<file path="src/rtl/vrf_wb_arbiter_pkg.sv">
// Shared vector-lite types and writeback arbiter sizing.
package rvvLitePkg;

    localparam int unsigned SLOT_COUNT        = 3;
    localparam int unsigned LD_SLOT_COUNT     = 2;
    localparam int unsigned WB_ARB_NUM_SRC    = SLOT_COUNT + LD_SLOT_COUNT;
    localparam int unsigned WB_ARB_FIFO_DEPTH = 4;

    localparam int unsigned VRF_ADDR_W = 8;
    localparam int unsigned VRF_DATA_W = 64;
    localparam int unsigned VRF_BE_W   = 8;

    // One writeback beat; valid sits in the LSB so it can be stripped cheaply.
    typedef struct packed {
        logic [VRF_ADDR_W-1:0] addr;
        logic [VRF_DATA_W-1:0] data;
        logic [VRF_BE_W-1:0]   be;
        logic                  start_flag;
        logic                  end_flag;
        logic                  valid;
    } dstream_t;

    localparam int unsigned DSTREAM_W         = $bits(dstream_t);
    localparam int unsigned DSTREAM_PAYLOAD_W = DSTREAM_W - 1;

    typedef enum logic {
        ARB_OPEN   = 1'b0,
        ARB_LOCKED = 1'b1
    } arb_state_e;

    // Beat contents without the valid bit.
    function automatic logic [DSTREAM_PAYLOAD_W-1:0] payload_of(input dstream_t b);
        return b[DSTREAM_W-1:1];
    endfunction

    // Rebuild a beat from stored payload plus a valid bit.
    function automatic dstream_t beat_of(input logic [DSTREAM_PAYLOAD_W-1:0] p, input logic v);
        return dstream_t'({p, v});
    endfunction

endpackage

</file>
<file path="src/rtl/vrf_wb_arbiter_if.sv">
// Source-side and VRF-side handshake bundle of the writeback arbiter.
interface vrf_wb_arbiter_if #(
    parameter int unsigned NUM_SRC = rvvLitePkg::WB_ARB_NUM_SRC
);
    import rvvLitePkg::*;

    localparam int unsigned SRC_W = (NUM_SRC > 1) ? $clog2(NUM_SRC) : 1;

    dstream_t [NUM_SRC-1:0] in_stream;
    logic     [NUM_SRC-1:0] in_ready;
    dstream_t               out_stream;
    logic     [SRC_W-1:0]   out_src;
    logic                   out_ready;
    logic                   busy;

    // Environment side: drives sources and the VRF accept.
    modport master (
        output in_stream,
        input  in_ready,
        input  out_stream,
        input  out_src,
        output out_ready,
        input  busy
    );

    // Arbiter side.
    modport slave (
        input  in_stream,
        output in_ready,
        output out_stream,
        output out_src,
        input  out_ready,
        output busy
    );

endinterface

</file>
<file path="src/rtl/vrf_wb_arbiter_src_fifo.sv">
// Per-source beat FIFO: count-based full/empty, wrap-around pointers, valid not stored.
module wb_src_fifo
    import rvvLitePkg::*;
#(
    parameter int unsigned DEPTH = WB_ARB_FIFO_DEPTH
) (
    input  logic     clk,
    input  logic     rst_n,
    input  logic     push_i,
    input  dstream_t din_i,
    input  logic     pop_i,
    output dstream_t head_c_o,
    output logic     full_c_o,
    output logic     empty_c_o
);

    localparam int unsigned PTR_W = (DEPTH > 1) ? $clog2(DEPTH) : 1;
    localparam int unsigned CNT_W = PTR_W + 1;

    logic [DSTREAM_PAYLOAD_W-1:0] mem_q [DEPTH];
    logic [PTR_W-1:0] wr_ptr_q, wr_ptr_d;
    logic [PTR_W-1:0] rd_ptr_q, rd_ptr_d;
    logic [CNT_W-1:0] cnt_q, cnt_d;
    logic             do_push, do_pop;

    assign full_c_o  = (cnt_q == CNT_W'(DEPTH));
    assign empty_c_o = (cnt_q == '0);
    assign do_push   = push_i && din_i.valid && !full_c_o;
    assign do_pop    = pop_i && !empty_c_o;
    assign head_c_o  = beat_of(mem_q[rd_ptr_q], !empty_c_o);

    // Pointer and occupancy next-state; pointers wrap naturally (power-of-two depth).
    always_comb begin
        wr_ptr_d = wr_ptr_q;
        rd_ptr_d = rd_ptr_q;
        cnt_d    = cnt_q;
        if (do_push) wr_ptr_d = wr_ptr_q + PTR_W'(1);
        if (do_pop)  rd_ptr_d = rd_ptr_q + PTR_W'(1);
        case ({do_push, do_pop})
            2'b10:   cnt_d = cnt_q + CNT_W'(1);
            2'b01:   cnt_d = cnt_q - CNT_W'(1);
            default: cnt_d = cnt_q;
        endcase
    end

    // Control state; reset empties the FIFO immediately.
    always_ff @(posedge clk or negedge rst_n) begin
        if (!rst_n) begin
            wr_ptr_q <= '0;
            rd_ptr_q <= '0;
            cnt_q    <= '0;
        end else begin
            wr_ptr_q <= wr_ptr_d;
            rd_ptr_q <= rd_ptr_d;
            cnt_q    <= cnt_d;
        end
    end

    // Storage array, written on accepted push only.
    always_ff @(posedge clk) begin
        if (do_push) mem_q[wr_ptr_q] <= payload_of(din_i);
    end

endmodule

</file>
<file path="src/rtl/vrf_wb_arbiter.sv">
// Round-robin, packet-locking writeback arbiter feeding one VRF write port.
// Optional build macro VRF_WB_ARB_BYPASS_EN: a winning beat whose FIFO is empty
// skips the FIFO and loads the output register directly (latency 1 instead of 2).
module vrf_wb_arbiter
    import rvvLitePkg::*;
#(
    parameter int unsigned NUM_SRC    = WB_ARB_NUM_SRC,
    parameter int unsigned FIFO_DEPTH = WB_ARB_FIFO_DEPTH
) (
    input  logic             clk,
    input  logic             rst_n,
    vrf_wb_arbiter_if.slave  bus
);

    localparam int unsigned     SRC_W    = (NUM_SRC > 1) ? $clog2(NUM_SRC) : 1;
    localparam logic [SRC_W-1:0] LAST_SRC = SRC_W'(NUM_SRC - 1);

    dstream_t [NUM_SRC-1:0] head_c;
    logic [NUM_SRC-1:0]     full_c, empty_c, push_c, pop_c, byp_c, cand_c;

    arb_state_e       state_q, state_d;
    logic [SRC_W-1:0] lock_src_q, lock_src_d;
    logic [SRC_W-1:0] rr_q, rr_d;
    logic [SRC_W-1:0] out_src_q, out_src_d;
    dstream_t         out_q, out_d;

    logic             load_c, gnt_vld_c, byp_sel_c;
    logic [SRC_W-1:0] gnt_src_c;
    dstream_t         gnt_beat_c;

    // One FIFO per writeback source.
    for (genvar i = 0; i < NUM_SRC; i++) begin : g_src
        wb_src_fifo #(.DEPTH(FIFO_DEPTH)) u_fifo (
            .clk       (clk),
            .rst_n     (rst_n),
            .push_i    (push_c[i]),
            .din_i     (bus.in_stream[i]),
            .pop_i     (pop_c[i]),
            .head_c_o  (head_c[i]),
            .full_c_o  (full_c[i]),
            .empty_c_o (empty_c[i])
        );
    end

    // A source is a candidate when it has a beat to offer this cycle.
    always_comb begin
        cand_c = '0;
        for (int unsigned i = 0; i < NUM_SRC; i++) begin
            cand_c[i] = !empty_c[i];
`ifdef VRF_WB_ARB_BYPASS_EN
            if (empty_c[i] && bus.in_stream[i].valid) cand_c[i] = 1'b1;
`endif
        end
    end

    // Winner: locked source only, else first candidate at or after rr_q.
    always_comb begin
        int unsigned idx;
        idx       = 0;
        gnt_vld_c = 1'b0;
        gnt_src_c = '0;
        if (state_q == ARB_LOCKED) begin
            gnt_vld_c = cand_c[lock_src_q];
            gnt_src_c = lock_src_q;
        end else begin
            for (int unsigned k = 0; k < NUM_SRC; k++) begin
                idx = 32'(rr_q) + k;
                if (idx >= NUM_SRC) idx = idx - NUM_SRC;
                if (!gnt_vld_c && cand_c[SRC_W'(idx)]) begin
                    gnt_vld_c = 1'b1;
                    gnt_src_c = SRC_W'(idx);
                end
            end
        end
    end

    // Winning beat comes from the FIFO head, or straight from the input when bypassing.
    always_comb begin
        gnt_beat_c = head_c[gnt_src_c];
        byp_sel_c  = 1'b0;
`ifdef VRF_WB_ARB_BYPASS_EN
        if (empty_c[gnt_src_c]) begin
            gnt_beat_c = bus.in_stream[gnt_src_c];
            byp_sel_c  = 1'b1;
        end
`endif
        gnt_beat_c.valid = 1'b1;
    end

    // Lock FSM next-state plus output-register load, pop and bypass selection.
    always_comb begin
        state_d    = state_q;
        lock_src_d = lock_src_q;
        rr_d       = rr_q;
        out_d      = out_q;
        out_src_d  = out_src_q;
        pop_c      = '0;
        byp_c      = '0;
        load_c     = !out_q.valid || bus.out_ready;
        if (load_c) begin
            if (gnt_vld_c) begin
                out_d     = gnt_beat_c;
                out_src_d = gnt_src_c;
                if (byp_sel_c) byp_c[gnt_src_c] = 1'b1;
                else           pop_c[gnt_src_c] = 1'b1;
                if (gnt_beat_c.end_flag) begin
                    state_d = ARB_OPEN;
                    rr_d    = (gnt_src_c == LAST_SRC) ? '0 : gnt_src_c + SRC_W'(1);
                end else begin
                    state_d    = ARB_LOCKED;
                    lock_src_d = gnt_src_c;
                end
            end else begin
                out_d.valid = 1'b0;
            end
        end
    end

    // FIFO push: accepted beats not taken by the bypass path.
    always_comb begin
        push_c = '0;
        for (int unsigned i = 0; i < NUM_SRC; i++) begin
            push_c[i] = bus.in_stream[i].valid && !full_c[i] && !byp_c[i];
        end
    end

    // Arbiter state and output register.
    always_ff @(posedge clk or negedge rst_n) begin
        if (!rst_n) begin
            state_q    <= ARB_OPEN;
            lock_src_q <= '0;
            rr_q       <= '0;
            out_q      <= '0;
            out_src_q  <= '0;
        end else begin
            state_q    <= state_d;
            lock_src_q <= lock_src_d;
            rr_q       <= rr_d;
            out_q      <= out_d;
            out_src_q  <= out_src_d;
        end
    end

    assign bus.in_ready   = ~full_c;
    assign bus.out_stream = out_q;
    assign bus.out_src    = out_src_q;
    assign bus.busy       = ~(&empty_c) | out_q.valid;

endmodule

</file>
<file path="src/flat_wrapper.sv">
// flat-port wrapper written by rule: the top's interface ports become plain ports
module vrf_wb_arbiter_flat import rvvLitePkg::*;
#(
    parameter int unsigned NUM_SRC    = WB_ARB_NUM_SRC,
    parameter int unsigned FIFO_DEPTH = WB_ARB_FIFO_DEPTH
)
  (clk, rst_n, bus_in_stream, bus_in_ready, bus_out_stream, bus_out_src, bus_out_ready, bus_busy);
  vrf_wb_arbiter_if #(.NUM_SRC(NUM_SRC)) bus_i ();
  input  logic clk;
  input  logic rst_n;
  input wire logic [$bits(bus_i.in_stream)-1:0] bus_in_stream;
  output wire logic [$bits(bus_i.in_ready)-1:0] bus_in_ready;
  output wire logic [$bits(bus_i.out_stream)-1:0] bus_out_stream;
  output wire logic [$bits(bus_i.out_src)-1:0] bus_out_src;
  input wire logic [$bits(bus_i.out_ready)-1:0] bus_out_ready;
  output wire logic [$bits(bus_i.busy)-1:0] bus_busy;
  assign bus_i.in_stream = bus_in_stream;
  assign bus_in_ready = bus_i.in_ready;
  assign bus_out_stream = bus_i.out_stream;
  assign bus_out_src = bus_i.out_src;
  assign bus_i.out_ready = bus_out_ready;
  assign bus_busy = bus_i.busy;
  vrf_wb_arbiter #(.NUM_SRC(NUM_SRC), .FIFO_DEPTH(FIFO_DEPTH)) u_core (.clk(clk), .rst_n(rst_n), .bus(bus_i));
endmodule
</file>
<file path="config.mk">
export PLATFORM = ihp-sg13g2
export DESIGN_NAME = vrf_wb_arbiter_flat
export DESIGN_NICKNAME = d
export VERILOG_FILES = /design/src/rtl/vrf_wb_arbiter_pkg.sv /design/src/rtl/vrf_wb_arbiter_if.sv /design/src/rtl/vrf_wb_arbiter_src_fifo.sv /design/src/rtl/vrf_wb_arbiter.sv /design/src/flat_wrapper.sv
export SDC_FILE = /design/constraint.sdc
export NUM_CORES = 1
export LEC_CHECK = 0
export BUFFER_PORTS_ARGS = -buffer_cell sg13g2_buf_2
export CORE_MARGIN = 35
export CORE_UTILIZATION = 60
export DETAILED_ROUTE_END_ITERATION = 10
export GPL_ROUTABILITY_DRIVEN = 0
export PLACE_DENSITY = 0.9
export SLEW_MARGIN = 20
export SYNTH_ARGS = -nofsm -noshare
export SYNTH_HDL_FRONTEND = slang
export SYNTH_SLANG_ARGS = --single-unit
</file>
<file path="constraint.sdc">
create_clock -name clk -period 2.5 [get_ports clk]
set_clock_uncertainty 0.2 [all_clocks]
set_input_delay 0.5 -clock clk [delete_from_list [all_inputs] [get_ports clk]]
set_output_delay 0.5 -clock clk [all_outputs]
set_load 0.005 [all_outputs]
</file>
After elaboration in Yosys (flattened, before gate mapping):

Memory sizes are Yosys's and may differ from the RTL's.
Cells that the tools add are included.

* output and inout port bits: 92
* flip-flop bits (word level): 128
* word-level logic and storage cells: 210
* memories kept: 5
* RAM bits: 1640

* equality and inequality tests: 16
* $add $sub $neg: 30
* bitwise gates (word level): 4
* muxes and demuxes: 62
* reductions and logical operators: 55
* order comparisons: 13

Memory list
* u_core.g_src[0].u_fifo.mem_q: words 4, width 82, rd ports 1, clocked after Yosys merged registers in 0, write ports 1, RTL line vrf_wb_arbiter_src_fifo.sv:20 `logic [DSTREAM_PAYLOAD_W-1:0] mem_q [DEPTH];`
* u_core.g_src[1].u_fifo.mem_q: words 4, width 82, rd ports 1, clocked after Yosys merged registers in 0, write ports 1, RTL line vrf_wb_arbiter_src_fifo.sv:20
* u_core.g_src[2].u_fifo.mem_q: words 4, width 82, rd ports 1, clocked after Yosys merged registers in 0, write ports 1, RTL line vrf_wb_arbiter_src_fifo.sv:20
* u_core.g_src[3].u_fifo.mem_q: words 4, width 82, rd ports 1, clocked after Yosys merged registers in 0, write ports 1, RTL line vrf_wb_arbiter_src_fifo.sv:20
* u_core.g_src[4].u_fifo.mem_q: words 4, width 82, rd ports 1, clocked after Yosys merged registers in 0, write ports 1, RTL line vrf_wb_arbiter_src_fifo.sv:20

Operator list (count)
* $bmux W83 S3: 1
* $mux W83: 1
* $mux W3: 17
* $pmux W3 S2: 5
* $mux W1: 29
* $lt A3 B4 Y1 const B: 7
* $logic_and A1 B1 Y1: 25
* $add A2 B1 Y2 const B: 10
* $add A3 B1 Y3 const B: 6
* $bmux W1 S3: 6
* $eq A3 B3 Y1 const B: 6
* $ge A4 B3 Y1 const B: 4
* $logic_not A1 Y1: 15
* $logic_not A3 Y1: 5
* $sub A3 B1 Y3 const B: 5
* $sub A3 B3 Y3 const B: 5
* $eq A2 B1 Y1 const B: 5
* $eq A2 B2 Y1 const B: 5
* $mux W5: 2
* $reduce_bool A2 Y1: 5
* $add A3 B2 Y4 const B: 2
* $reduce_and A3 Y1: 2
* $not A5 Y5: 1
* $reduce_and A5 Y1: 1
* other kinds (9): 10

Depth between registers and ports, before layout:

Gate-level depths: netlist (run 1).

* depth after elaboration: 32
* mapped depth: 18
* gate-level depth less buffers: 10

Modules after synthesis:

A second synthesis (run 1) with hierarchy kept.

* cells, all modules: 4909
* area total of the unflattened synthesis: 148949.7 sq um

By module, submodules not included
* wb_src_fifo at u_core.g_src[0].u_fifo ...: seq. area each 16411.2 sq um, area each 27355.7 sq um, instances 4, cells an instance 845
* wb_src_fifo at u_core.g_src[2].u_fifo: seq. area each 16411.2 sq um, area each 27179.7 sq um, instances 1, cells an instance 847
* vrf_wb_arbiter: seq. area each 4556.0 sq um, area each 12347.1 sq um, instances 1, cells an instance 682

Worst setup path before layout (run 1):

OpenSTA, ideal clock, no wires.

* path type: register -> register
* start: register u_core.g_src[3].u_fifo.cnt_q[0]
* end: register u_core.out_q (netlist bit u_core.bus.out_stream[3])
* slack: 237 ps
* data arrival time: 1945 ps
* period minus slack after synthesis: 2263 ps
* cell stages (with the launch flop): 19
* cell sequence: dfrbpq_1 > buf_8 > or3_1 > buf_4 > a221oi_1 > nand3_1 > buf_4 > a221oi_1 > buf_4 > nand4_1 > nand3_1 > buf_4 > nand2_2 > buf_4 > buf_8 > buf_8 > mux4_1 > nand2_1 > nand2_1

* cells in the longest elaborated chain, start to end: 24
* elaborated cells on any way between the ends: 41

Ends and longest elaborated chain
* from (decl): RTL line vrf_wb_arbiter_src_fifo.sv:23 `logic [CNT_W-1:0] cnt_q, cnt_d;`
* from (signal assigned): RTL line vrf_wb_arbiter_src_fifo.sv:55 `cnt_q <= cnt_d;`
* $logic_not A3 Y1 (*): RTL line vrf_wb_arbiter_src_fifo.sv:27 `assign empty_c_o = (cnt_q == '0);`
* $logic_not A1 Y1 (*): RTL line vrf_wb_arbiter.sv:49 `cand_c[i] = !empty_c[i];`
* $bmux W1 S3: RTL line vrf_wb_arbiter.sv:69 `if (!gnt_vld_c && cand_c[SRC_W'(idx)]) begin`
* $mux W1 (not written as such): RTL line vrf_wb_arbiter.sv:69
* $mux W1: RTL line vrf_wb_arbiter.sv:69
* $mux W1: RTL line vrf_wb_arbiter.sv:62 `if (state_q == ARB_LOCKED) begin`
* $logic_not A1 Y1: RTL line vrf_wb_arbiter.sv:69
* $logic_and A1 B1 Y1: RTL line vrf_wb_arbiter.sv:69
* [... 8 more ...]
* $mux W1: RTL line vrf_wb_arbiter.sv:69
* $mux W1: RTL line vrf_wb_arbiter.sv:62
* $logic_not A1 Y1: RTL line vrf_wb_arbiter.sv:69
* $logic_and A1 B1 Y1: RTL line vrf_wb_arbiter.sv:69
* $mux W3: RTL line vrf_wb_arbiter.sv:69
* $mux W3: RTL line vrf_wb_arbiter.sv:62
* $bmux W83 S3: RTL line vrf_wb_arbiter.sv:79 `gnt_beat_c = head_c[gnt_src_c];`
* $mux W83 (not written as such): RTL line vrf_wb_arbiter.sv:79
* to (signal assigned): RTL line vrf_wb_arbiter.sv:139 `out_q <= out_d;`
* to (decl): RTL line vrf_wb_arbiter.sv:25 `dstream_t out_q, out_d;`

Every way passes the cells marked *; elsewhere a longest branch is shown, timed or not. The select of a mux whose other input is x is not followed.
A chain may end at the register's enable or synchronous reset.

Worst setup path after layout (run 1):

* start: register u_core.rr_q[2]
* end: register u_core.lock_src_q[1]

* cells in the longest elaborated chain, start to end: 27
* elaborated cells on any way between the ends: 62

Ends and longest elaborated chain
* from (decl): RTL line vrf_wb_arbiter.sv:23 `logic [SRC_W-1:0] rr_q, rr_d;`
* from (signal assigned): RTL line vrf_wb_arbiter.sv:138 `rr_q <= rr_d;`
* branches (longest 27 deep; another with $add A3 B1 Y4)
* to (signal assigned): RTL line vrf_wb_arbiter.sv:137 `lock_src_q <= lock_src_d;`
* to (decl): RTL line vrf_wb_arbiter.sv:22 `logic [SRC_W-1:0] lock_src_q, lock_src_d;`

Parallel ways; which one is timed is not known. The select of a mux whose other input is x is not followed.

==> results.ini, run 1 <==
[flow_run]
cap_violations = 0

[floorplanning]
pin_count = 510
coreArea_um2 = 239000
dieArea_um2 = 315000
die_h_um = 561
tapCellCount = 0
start_util_pct = 60.5
rows = 129
fp.dieW_um = 561

[timing]
period_minus_slack_ns = 2.75
rsz0062_at_grt = true
setup_violations = 98
hold_viol = 0
layout_worst_path_cycle_share_pct = 110
finalSetupTns_ns = -8.51
worst_pin_slew_ns = 0.531
drv_slew = 0
fin_ws_ns = -0.249
hold_slack_ns = 0.108
drv_fanout = 1
fmax_mhz = 364
slew_headroom_pct = 78.8

[drt]
dr_total_vias = 55600
totalWireLength_mm = 380
drt_iter0_drc = 4804
antenna_left = 0
via_per_inst = 6.83
wl_metal4_mm = 24.9
drtPass1Iterations = 5
drcViolationCount = 0
wl_metal3_mm = 162
routedWlPerCell_um = 46.7
wl_metal2_mm = 193

[setup_path]
crit_type = reg2reg
cp.arrival_ns = 2.88
path_cells = buf_2 -> nand3b_1 -> o21ai_1 -> a22oi_1 -> buf_1 -> buf_1 -> nand2_1 -> a221oi_1 -> o21ai_1 -> buf_2 -> buf_2 -> o21ai_1 -> buf_1 -> nand3_1 -> nand3_1 -> buf_2 -> mux2_1
critPathMostFrequentCell = buf_2
cp-end-kind = register
cpPeakStageDelay_ns = 0.26
critPathLaunchType = register
required_ns = 2.63
reg2reg_depth = 17
critical-path-slowest-cell = a221oi_1
cp_max_fo = 8

[clock_network]
cts.reportedPaths.clkPinSlew_ns = 0.03
cts_tree = done
clock_sinks = 1768
numCtsBuffers = 270
root_buffer = buf_16
cts_buffer_depth = 4
htreeDepth = 5
clock_latency_ns = 0.47

[hold_path]
min_path_cells = 3
hp-class = in2reg

[global_route]
globalRouteTotalUtil_pct = 14.7
grt-ovfl-total = 0
antenna_found_initial = 22
grt_first_pass_wirelength_mm = 516
grt_max_degree = 17
first_global_vias = 56200

[placed_design]
dp.cells = 7329
placed_area_um2 = 164000
place_ws_ns = -0.220
io_buffers = 509
hpwl_mm = 256

[run_status]
status = finished with violations
violations = max-fanout violations, negative setup slack

[synthesis]
netlist_area_um2 = 145000
synthCells = 4932
synth_warnings = 1
ys_types = 37
avgSynthCellArea_um2 = 29.3
ys_seq_area_share_pct = 59.8
synthFlopType = dfrbpq_1
synth_seq_cells = 1768

[power_and_ir_drop]
total_leakage_power_uw = 5.24
power.density_nw_per_um2 = 736
ir_drop_v = 0.0339

[final_layout]
fin_nets = 8550
fin_area_um2 = 186000
nFillCells = 7280
drive_gt1_share_pct = 15.6
fin_cells = 8140
syn_to_final_growth_pct = 28.8

state kept, by name (all words and copies together), names as in the netlist, 3 cells and up:
signal,flops
u_core.bus.out_stream,83
u_core.bus.out_src,3
u_core.g_src.u_fifo.mem_q,1640
u_core.g_src.u_fifo.wr_ptr_q,10
u_core.rr_q,3
u_core.g_src.u_fifo.rd_ptr_q,10
u_core.g_src.u_fifo.cnt_q,15
u_core.lock_src_q,3
cell families after synthesis:
kind of cell / count (synthesis) / synth area share, %
xor gates and xnor gates: 35 / 0.351
muxes: 2144 / 33.7
and+or+nand+nor: 357 / 2.09
AOI/OAI and AO/OA: 172 / 1.31
other: 1 / 0.00501
DFF: 1768 / 59.8
buffers and inverters: 455 / 2.74
critical path, delay by kind of cell, from the launching register on:
| family | cells | cell delay, ns |
|---|---|---|
| AOI/OAI and AO/OA | 5 | 0.85 |
| buffers and inverters | 7 | 0.78 |
| and+or+nand+nor | 4 | 0.35 |
| DFF | 1 | 0.24 |
| muxes | 1 | 0.19 |
path summary, 6_finish.rpt:
kind                                                     start  slack (ns)                                   to
setup / recovery                                u_core.rr_q[2]       -0.25                 u_core.lock_src_q[1]
hold / removal                              bus_in_stream[332]        0.11      u_core.g_src[4].u_fifo.cnt_q[1]
setup reg to reg                                u_core.rr_q[2]       -0.25                 u_core.lock_src_q[1]
hold reg to reg            u_core.g_src[0].u_fifo.mem_q[1][28]        0.11  u_core.g_src[0].u_fifo.mem_q[1][28]
max in group asynchronous                                rst_n        1.31            u_core.bus.out_stream[56]
min in group asynchronous                                rst_n        0.32                       u_core.rr_q[2]
cells in the final DEF, fill, tap and decap left out, drive strengths merged, types with 26 or more instances in the layout:
master	count
dfrbpq	1768
mux2	1652
tiehi	1640
buf	1577
mux4	492
dlygate4sd3	412
nand2	200
a22oi	93
inv	28
o21ai	26
xnor2	26
report_power, final:
group          switching (uW)  internal, uW
registers                6660         58200
logic                   20600         27000
clock network            8880         15900
total                   36100        101000
through the flow:
stage / util [%] / power [uW]
2_1_floorplan: - / 91300
3_3_place_gp: 68.5 / 104000
3_5_place_dp: 68.5 / 105000
4_1_cts: 76.6 / 131000
5_1_grt: 77.8 / 141000
6_report: 77.8 / 137000
synth_stat cells (2+ instances only):
master	count	area (um2)
nor2_1	25	181
and4_1	7	102
a21o_1	5	63.5
dfrbpq_1	1768	86600
a22oi_1	93	1010
buf_4	40	581
o21ai_1	26	236
or3_1	8	102
nor4_1	5	54.4
nand2_1	197	1430
nand3b_1	7	88.9
nand4_1	7	76.2
nand2_2	3	32.7
inv_2	2	14.5
and2_1	16	145
or2_1	9	81.6
a21oi_2	4	58.1
nor2b_1	11	99.8
buf_1	331	2400
buf_2	34	308
and3_1	8	102
nor3_1	19	172
a221oi_1	25	363
xnor2_1	26	377
nor3_2	2	32.7
or4_1	3	43.5
xor2_1	9	131
a21oi_1	19	172
buf_8	22	519
nand2b_1	11	99.8
inv_1	25	136
mux4_1	492	18700
nand3_1	18	163
mux2_1	1652	30000
repair_timing:
item                       4_1_cts  5_1_grt
resized for setup               17      299
hold buffers                   406        6
hold endpoints to repair      1579       21
setup endpoints to repair      101      114
pin swaps                       14      138
setup buffers                   30       95
cloned                           0        0
layout make-up:
| type | count | area, um2 | share of cell area (%) |
|---|---|---|---|
| flip-flops and latches | 1768 | 86600 | 46.5 |
| multi-input cells | 2708 | 54600 | 29.3 |
| repair buffers | 1716 | 20700 | 11.1 |
| clock buffers | 273 | 12400 | 6.64 |
| tie cells | 1640 | 11900 | 6.39 |
| inverters | 28 | 161 | 0.0866 |
| diodes | 7 | 38.1 | 0.0204 |
metal layers:
layer	global-route usage, %	share of wire (%)
Metal2	35.9	51
Metal3	22.9	43
Metal4	1.03	6.5
Metal5	0	0.15
Note: power is estimated with default switching activity, not from simulation.
==> inputs of run 2 (changes only) <==
CORE_ASPECT_RATIO = 0.8   (was unset)
==> results.ini, run 2 (synthesis gave the netlist of run 1 again) <==
[run_status]
status = finished with violations
violations = max-fanout violations, negative setup slack

[power_and_ir_drop]
p_sw_uw = 37000  ; +2.5%
ir_drop_v = 0.0175  ; -48%
p_sw_share_pct = 27.0  ; +0.70 points
p_clk_share_pct = 18.1  ; about the same
p_int_uw = 100000  ; -1.1%
power_uw = 137000  ; -0.18%
power.density_nw_per_um2 = 741  ; +0.61%
total_leakage_power_uw = 5.21  ; -0.58%
power_frac_comb_pct = 34.5  ; -0.2 points
pwr-share-seq_pct = 47.3  ; about the same

[clock_network]
root_buffer = buf_16
cts_tree = done
cts.reportedPaths.clkPinSlew_ns = 0.03  ; about the same
cts_buffer_depth = 4  ; unchanged
clock_sinks = 1768  ; unchanged
htreeDepth = 5  ; unchanged
clock_latency_ns = 0.45  ; -0.02 ns
numCtsBuffers = 270  ; unchanged

[floorplanning]
pin_count = 510  ; unchanged
coreArea_um2 = 238000  ; -0.40%
start_util_pct = 60.7  ; +0.24 points
rows = 115  ; -11%
tapCellCount = 0  ; unchanged
die_h_um = 509  ; -9.2%
dieArea_um2 = 315000  ; +0.14%
fp.dieW_um = 619  ; +10%

[drt]
totalWireLength_mm = 394  ; +3.8%
via_per_inst = 6.94  ; +1.6%
wl_metal3_mm = 171  ; +5.9%
dr_total_vias = 56100  ; +1.0%
drcViolationCount = 0  ; unchanged
wl_metal4_mm = 30.7  ; +23%
wl_metal2_mm = 190  ; -1.2%
routedWlPerCell_um = 48.7  ; +4.4%
drt_iter0_drc = 5389  ; +12%
antenna_left = 0  ; unchanged
drtPass1Iterations = 7  ; +2

[global_route]
antenna_found_initial = 13  ; -41%
first_global_vias = 56600  ; +0.74%
grt-ovfl-total = 0  ; unchanged
grt_first_pass_wirelength_mm = 527  ; +2.1%
grt_max_degree = 17  ; unchanged
globalRouteTotalUtil_pct = 15.0  ; +0.38 points

[timing]
hold_viol = 0  ; unchanged
fin_ws_ns = -0.243  ; +0.00619 ns
finalSetupTns_ns = -10.62  ; -2.11 ns
slew_headroom_pct = 78.8  ; about the same
period_minus_slack_ns = 2.74  ; -0.00619 ns
rsz0062_at_grt = true
setup_violations = 103  ; +5.1%
layout_worst_path_cycle_share_pct = 110  ; -0.25 points
worst_pin_slew_ns = 0.532  ; +0.000402 ns
drv_slew = 0  ; unchanged
drv_fanout = 1  ; unchanged
fmax_mhz = 365  ; +0.23%

[setup_path]
crit_start = u_core.rr_q[2]
cp_max_fo = 8  ; unchanged
r2r_slack_ns = -0.24  ; about the same
crit_path_end = u_core.rr_q[0]
required_ns = 2.62  ; about the same
crit_type = reg2reg
reg2reg_depth = 15  ; -2
r2r_start = u_core.rr_q[2]
r2r-end = u_core.rr_q[0]
cp.arrival_ns = 2.87  ; about the same
cp-end-kind = register
critPathLaunchType = register

[final_layout]
drive_gt1_share_pct = 14.7  ; -0.88 points
final_cell_mix = dfrbpq_1, mux2_1, tiehi, buf_2, mux4_1
largest_reg_flops = 1640  ; unchanged
fin_nets = 8505  ; -0.53%
syn_to_final_growth_pct = 27.8
final_common_cell = dfrbpq_1
regMostFlops = u_core.g_src.u_fifo.mem_q

[placed_design]
io_buffers = 509  ; unchanged
hpwl_mm = 267  ; +4.3%

[flow_run]
cap_violations = 0  ; unchanged

[hold_path]
hp-class = reg2reg

[run 2: changes by cell type in the layout (fill, tap and decap cells not counted), moves of 2 or more]
cell,change
nand2_1,+43
nand2_2,-43
buf_16,-21
buf_1,-17
buf_4,-13
buf_2,+10
dfrbpq_1,+8
dfrbpq_2,-8
buf_8,-5
antennanp,-3
nor2b_1,-2
nor2b_2,+2
nor4_1,+2
nor4_2,-2
[run 2: what timing repair did]
item / CTS / global route
hold buffers: 407 / 6
setup endpoints to repair: 93 / 142
gates resized for setup: 10 / 186
setup buffers: 11 / 79
endpoints found under the hold margin: 1546 / 16
pin swaps: 8 / 75
[run 2: area by class of cell]
type | count | area, um2
Sequential cell | 1768 | 86600
Timing Repair Buffer | 1671 | 19400
Clock buffer | 273 | 12400
Inverter | 28 | 169
Tie cell | 1640 | 11900
Antenna cell | 4 | 21.8
Fill cell | 7395 | 53600
Multi-Input combinational cell | 2708 | 54400
[run 2: critical path, stage by stage, from the launching register on]
cell      delay, ns
dfrbpq_2       0.25
buf_2          0.13
nor2_1         0.04
a221oi_1       0.20
buf_2          0.15
nor3_1         0.06
and4_1         0.14
a221oi_1       0.22
nand3_1        0.24
buf_2          0.15
buf_1          0.07
a221oi_1       0.17
a22oi_1        0.14
buf_2          0.13
a221oi_1       0.20
a21o_1         0.13
[run 2: how the worst min path moves through the flow]
stage,startpoint,end,slack (ns),depth (start not counted)
after detailed placement,u_core.g_src[0].u_fifo.wr_ptr_q[1],u_core.g_src[0].u_fifo.wr_ptr_q[1],0.11,1
after floorplan,u_core.bus.out_src[1],u_core.bus.out_src[1],0.07,2
final,u_core.g_src[2].u_fifo.mem_q[0][38],u_core.g_src[2].u_fifo.mem_q[0][38],0.11,1
after global routing,bus_in_stream[99],u_core.g_src[1].u_fifo.mem_q[1][15],0.0009,2
after CTS,bus_in_stream[320],u_core.g_src[3].u_fifo.mem_q[0][70],0.00001,2
after global placement,u_core.g_src[0].u_fifo.wr_ptr_q[0],u_core.g_src[0].u_fifo.wr_ptr_q[0],0.1,1
[run 2: layer usage]
| layer | track usage [%] | vias to the layer above | part of all wire (%) |
|---|---|---|---|
| Metal5 | 0.221 | - | 0.47 |
| Metal4 | 1.35 | 126 | 7.8 |
| Metal2 | 35.6 | 27800 | 48 |
| Metal3 | 24.1 | 3123 | 43 |
| Metal1 | - | 25100 | - |
[run 2: power by group through the flow]
stage	registers, uW	clock network, uW	logic (uW)
CTS	63900	24200	43200
detailed placement	64000	0	42000
floorplan	61400	0	29900
global route	65600	25600	49100
global placement	63300	0	41200
finish	64900	24800	47300
[run 2: stage by stage]
step	hold WS (ns)	instances	utilization [%]	instance area [um2]	setup WS [ns]
final	0.114	8092	77.5	185000	-0.243
after global routing	0.000909	8091	77.5	185000	-0.310
after CTS	0.00000960	8006	76.8	183000	0.00336
after detailed placement	0.108	7315	68.7	164000	-0.134
after global placement	0.0956	7315	68.7	164000	-0.0211
after floorplan	0.0702	6571	-	157000	0.237
==> inputs of run 3 (changes only) <==
PLACE_DENSITY = 0.82   (was 0.9)
==> results.ini, run 3 (synthesis gave the netlist of run 1 again) <==
[clock_network]
cts_buffer_depth = 4  ; unchanged
clock_sinks = 1768  ; unchanged
htreeDepth = 5  ; unchanged
cts_tree = done
root_buffer = buf_16
cts.reportedPaths.clkPinSlew_ns = 0.03  ; about the same
clock_latency_ns = 0.45  ; about the same
numCtsBuffers = 270  ; unchanged

[timing]
layout_worst_path_cycle_share_pct = 105  ; -4.5 points
drv_fanout = 1  ; unchanged
slew_headroom_pct = 74.5  ; -4.3 points
fin_ws_ns = -0.130  ; +0.113 ns
period_minus_slack_ns = 2.63  ; -0.113 ns
setup_violations = 94  ; -8.7%
finalSetupTns_ns = -5.01  ; +5.61 ns
drv_slew = 0  ; unchanged
hold_viol = 0  ; unchanged
fmax_mhz = 380  ; +4.3%
worst_pin_slew_ns = 0.639  ; +0.107 ns
rsz0062_at_grt = true

[floorplanning]
fp.dieW_um = 619  ; unchanged
start_util_pct = 60.7  ; unchanged
die_h_um = 509  ; unchanged
pin_count = 510  ; unchanged
tapCellCount = 0  ; unchanged
coreArea_um2 = 238000  ; unchanged
dieArea_um2 = 315000  ; unchanged
rows = 115  ; unchanged

[final_layout]
syn_to_final_growth_pct = 27.6
nFillCells = 8087  ; +9.4%
fin_nets = 8490  ; -0.18%
regMostFlops = u_core.g_src.u_fifo.mem_q
final_cell_mix = dfrbpq_1, mux2_1, tiehi, buf_2, mux4_1
fin_cells = 8074  ; -0.22%
largest_reg_flops = 1640  ; unchanged
final_common_cell = dfrbpq_1
drive_gt1_share_pct = 14.7  ; +0.027 points

[placed_design]
hpwl_mm = 262  ; -1.7%
io_buffers = 509  ; unchanged
dp.cells = 7322  ; +0.096%

[setup_path]
required_ns = 2.64  ; +0.02 ns
cp.arrival_ns = 2.77  ; -0.10 ns
crit_type = reg2reg
r2r-end = u_core.rr_q[0]
crit_family = simple AND/OR/NAND/NOR gates
reg2reg_depth = 13  ; -2
critPathLaunchType = register
critical-path-slowest-cell = nand3_1
crit_cells = 13  ; -2
r2r_slack_ns = -0.13  ; +0.11 ns
cp-end-kind = register
crit_path_end = u_core.rr_q[0]
cpPeakStageDelay_ns = 0.23  ; -0.02 ns
cp_max_fo = 5  ; -3
crit_start = u_core.g_src[3].u_fifo.cnt_q[0]
crit_buf_inv = 3  ; -2
path_cells = or3_1 -> a221oi_1 -> nand3_1 -> buf_2 -> and4_1 -> a221oi_1 -> nand3_1 -> buf_2 -> o21ai_1 -> nand3_1 -> buf_2 -> a21o_1 -> a21o_1
r2r_start = u_core.g_src[3].u_fifo.cnt_q[0]

[global_route]
antenna_found_initial = 9  ; -4
globalRouteTotalUtil_pct = 13.5  ; -1.5 points
grt_first_pass_wirelength_mm = 479  ; -9.1%
grt-ovfl-total = 0  ; unchanged
first_global_vias = 54800  ; -3.3%
grt_max_degree = 17  ; unchanged

[power_and_ir_drop]
ir_drop_v = 0.0285  ; +63%
power_uw = 134000  ; -2.5%
power.density_nw_per_um2 = 724  ; -2.3%
total_leakage_power_uw = 5.10  ; -2.1%

[drt]
via_per_inst = 6.32  ; -8.9%
routedWlPerCell_um = 42.4  ; -13%
drt_iter0_drc = 2786  ; -48%
drcViolationCount = 0  ; unchanged
drtPass1Iterations = 5  ; -2
dr_total_vias = 51000  ; -9.1%
totalWireLength_mm = 343  ; -13%
antenna_left = 0  ; unchanged

[run_status]
status = finished with violations
violations = max-fanout violations, negative setup slack

[hold_path]
min_path_cells = 2  ; +1
hp-class = in2reg

[flow_run]
cap_violations = 0  ; unchanged

[run 3: cell types whose count changed in the layout (fill, tap and decap cells not counted), moves of 5 or more]
cell and delta:
buf_1 +11, dfrbpq_1 -5, nand2_1 -10, dlygate4sd3_1 -12, dfrbpq_2 +5, buf_8 -14
nand2_2 +10
[run 3: worst min-delay path by stage]
stage,start,end,slack [ns]
finish,bus_in_stream[67],u_core.g_src[0].u_fifo.mem_q[1][66],0.09
floorplan,u_core.bus.out_src[1],u_core.bus.out_src[1],0.07
global route,bus_in_stream[67],u_core.g_src[0].u_fifo.mem_q[1][66],0.0003
CTS,bus_in_stream[217],u_core.g_src[2].u_fifo.mem_q[2][50],0.0007
global placement,u_core.bus.out_src[1],u_core.bus.out_src[1],0.08
detailed placement,u_core.bus.out_src[1],u_core.bus.out_src[1],0.09
[run 3: cell type report]
class	instances	area (um2)	area share, %
tie cells	1640	11900	6.45
multi-input cells	2708	54500	29.5
inverters	28	165	0.0894
diodes	1	5.44	0.00295
flip-flops and latches	1768	86600	46.9
clock buffers	273	12400	6.71
repair buffers	1656	19100	10.3
[run 3: where the power goes]
part	internal [uW]	total, uW	switching [uW]
registers	58200	64000	5840
logic	25600	45200	19700
clock network	15900	24400	8490
[run 3: repair_timing]
action / 4_1_cts / 5_1_grt
resized for setup: 10 / 164
hold buffers: 400 / 1
setup endpoints to repair: 79 / 115
setup buffers: 9 / 69
endpoints found under the hold margin: 1541 / 1
pin swaps: 7 / 85
[run 3: per-stage QoR]
stage	util (%)	hold WS, ns	setup slack [ns]	area (um2)
after floorplan	-	0.0702	0.237	157000
after global placement	68.8	0.0761	0.00784	164000
after detailed placement	68.8	0.0853	-0.119	164000
after CTS	76.8	0.000661	0.00869	183000
after global routing	77.4	0.000263	-0.182	185000
final	77.4	0.0879	-0.130	185000
[run 3: routing by layer]
metal	wire length [um]	vias to the layer above	global-route usage, %	part of all wire (%)
Metal5	1030	-	0.113	0.30
Metal4	10900	42	0.351	3.2
Metal3	162000	1383	23.5	47
Metal2	169000	24500	30.6	49
Metal1	-	25100	-	-
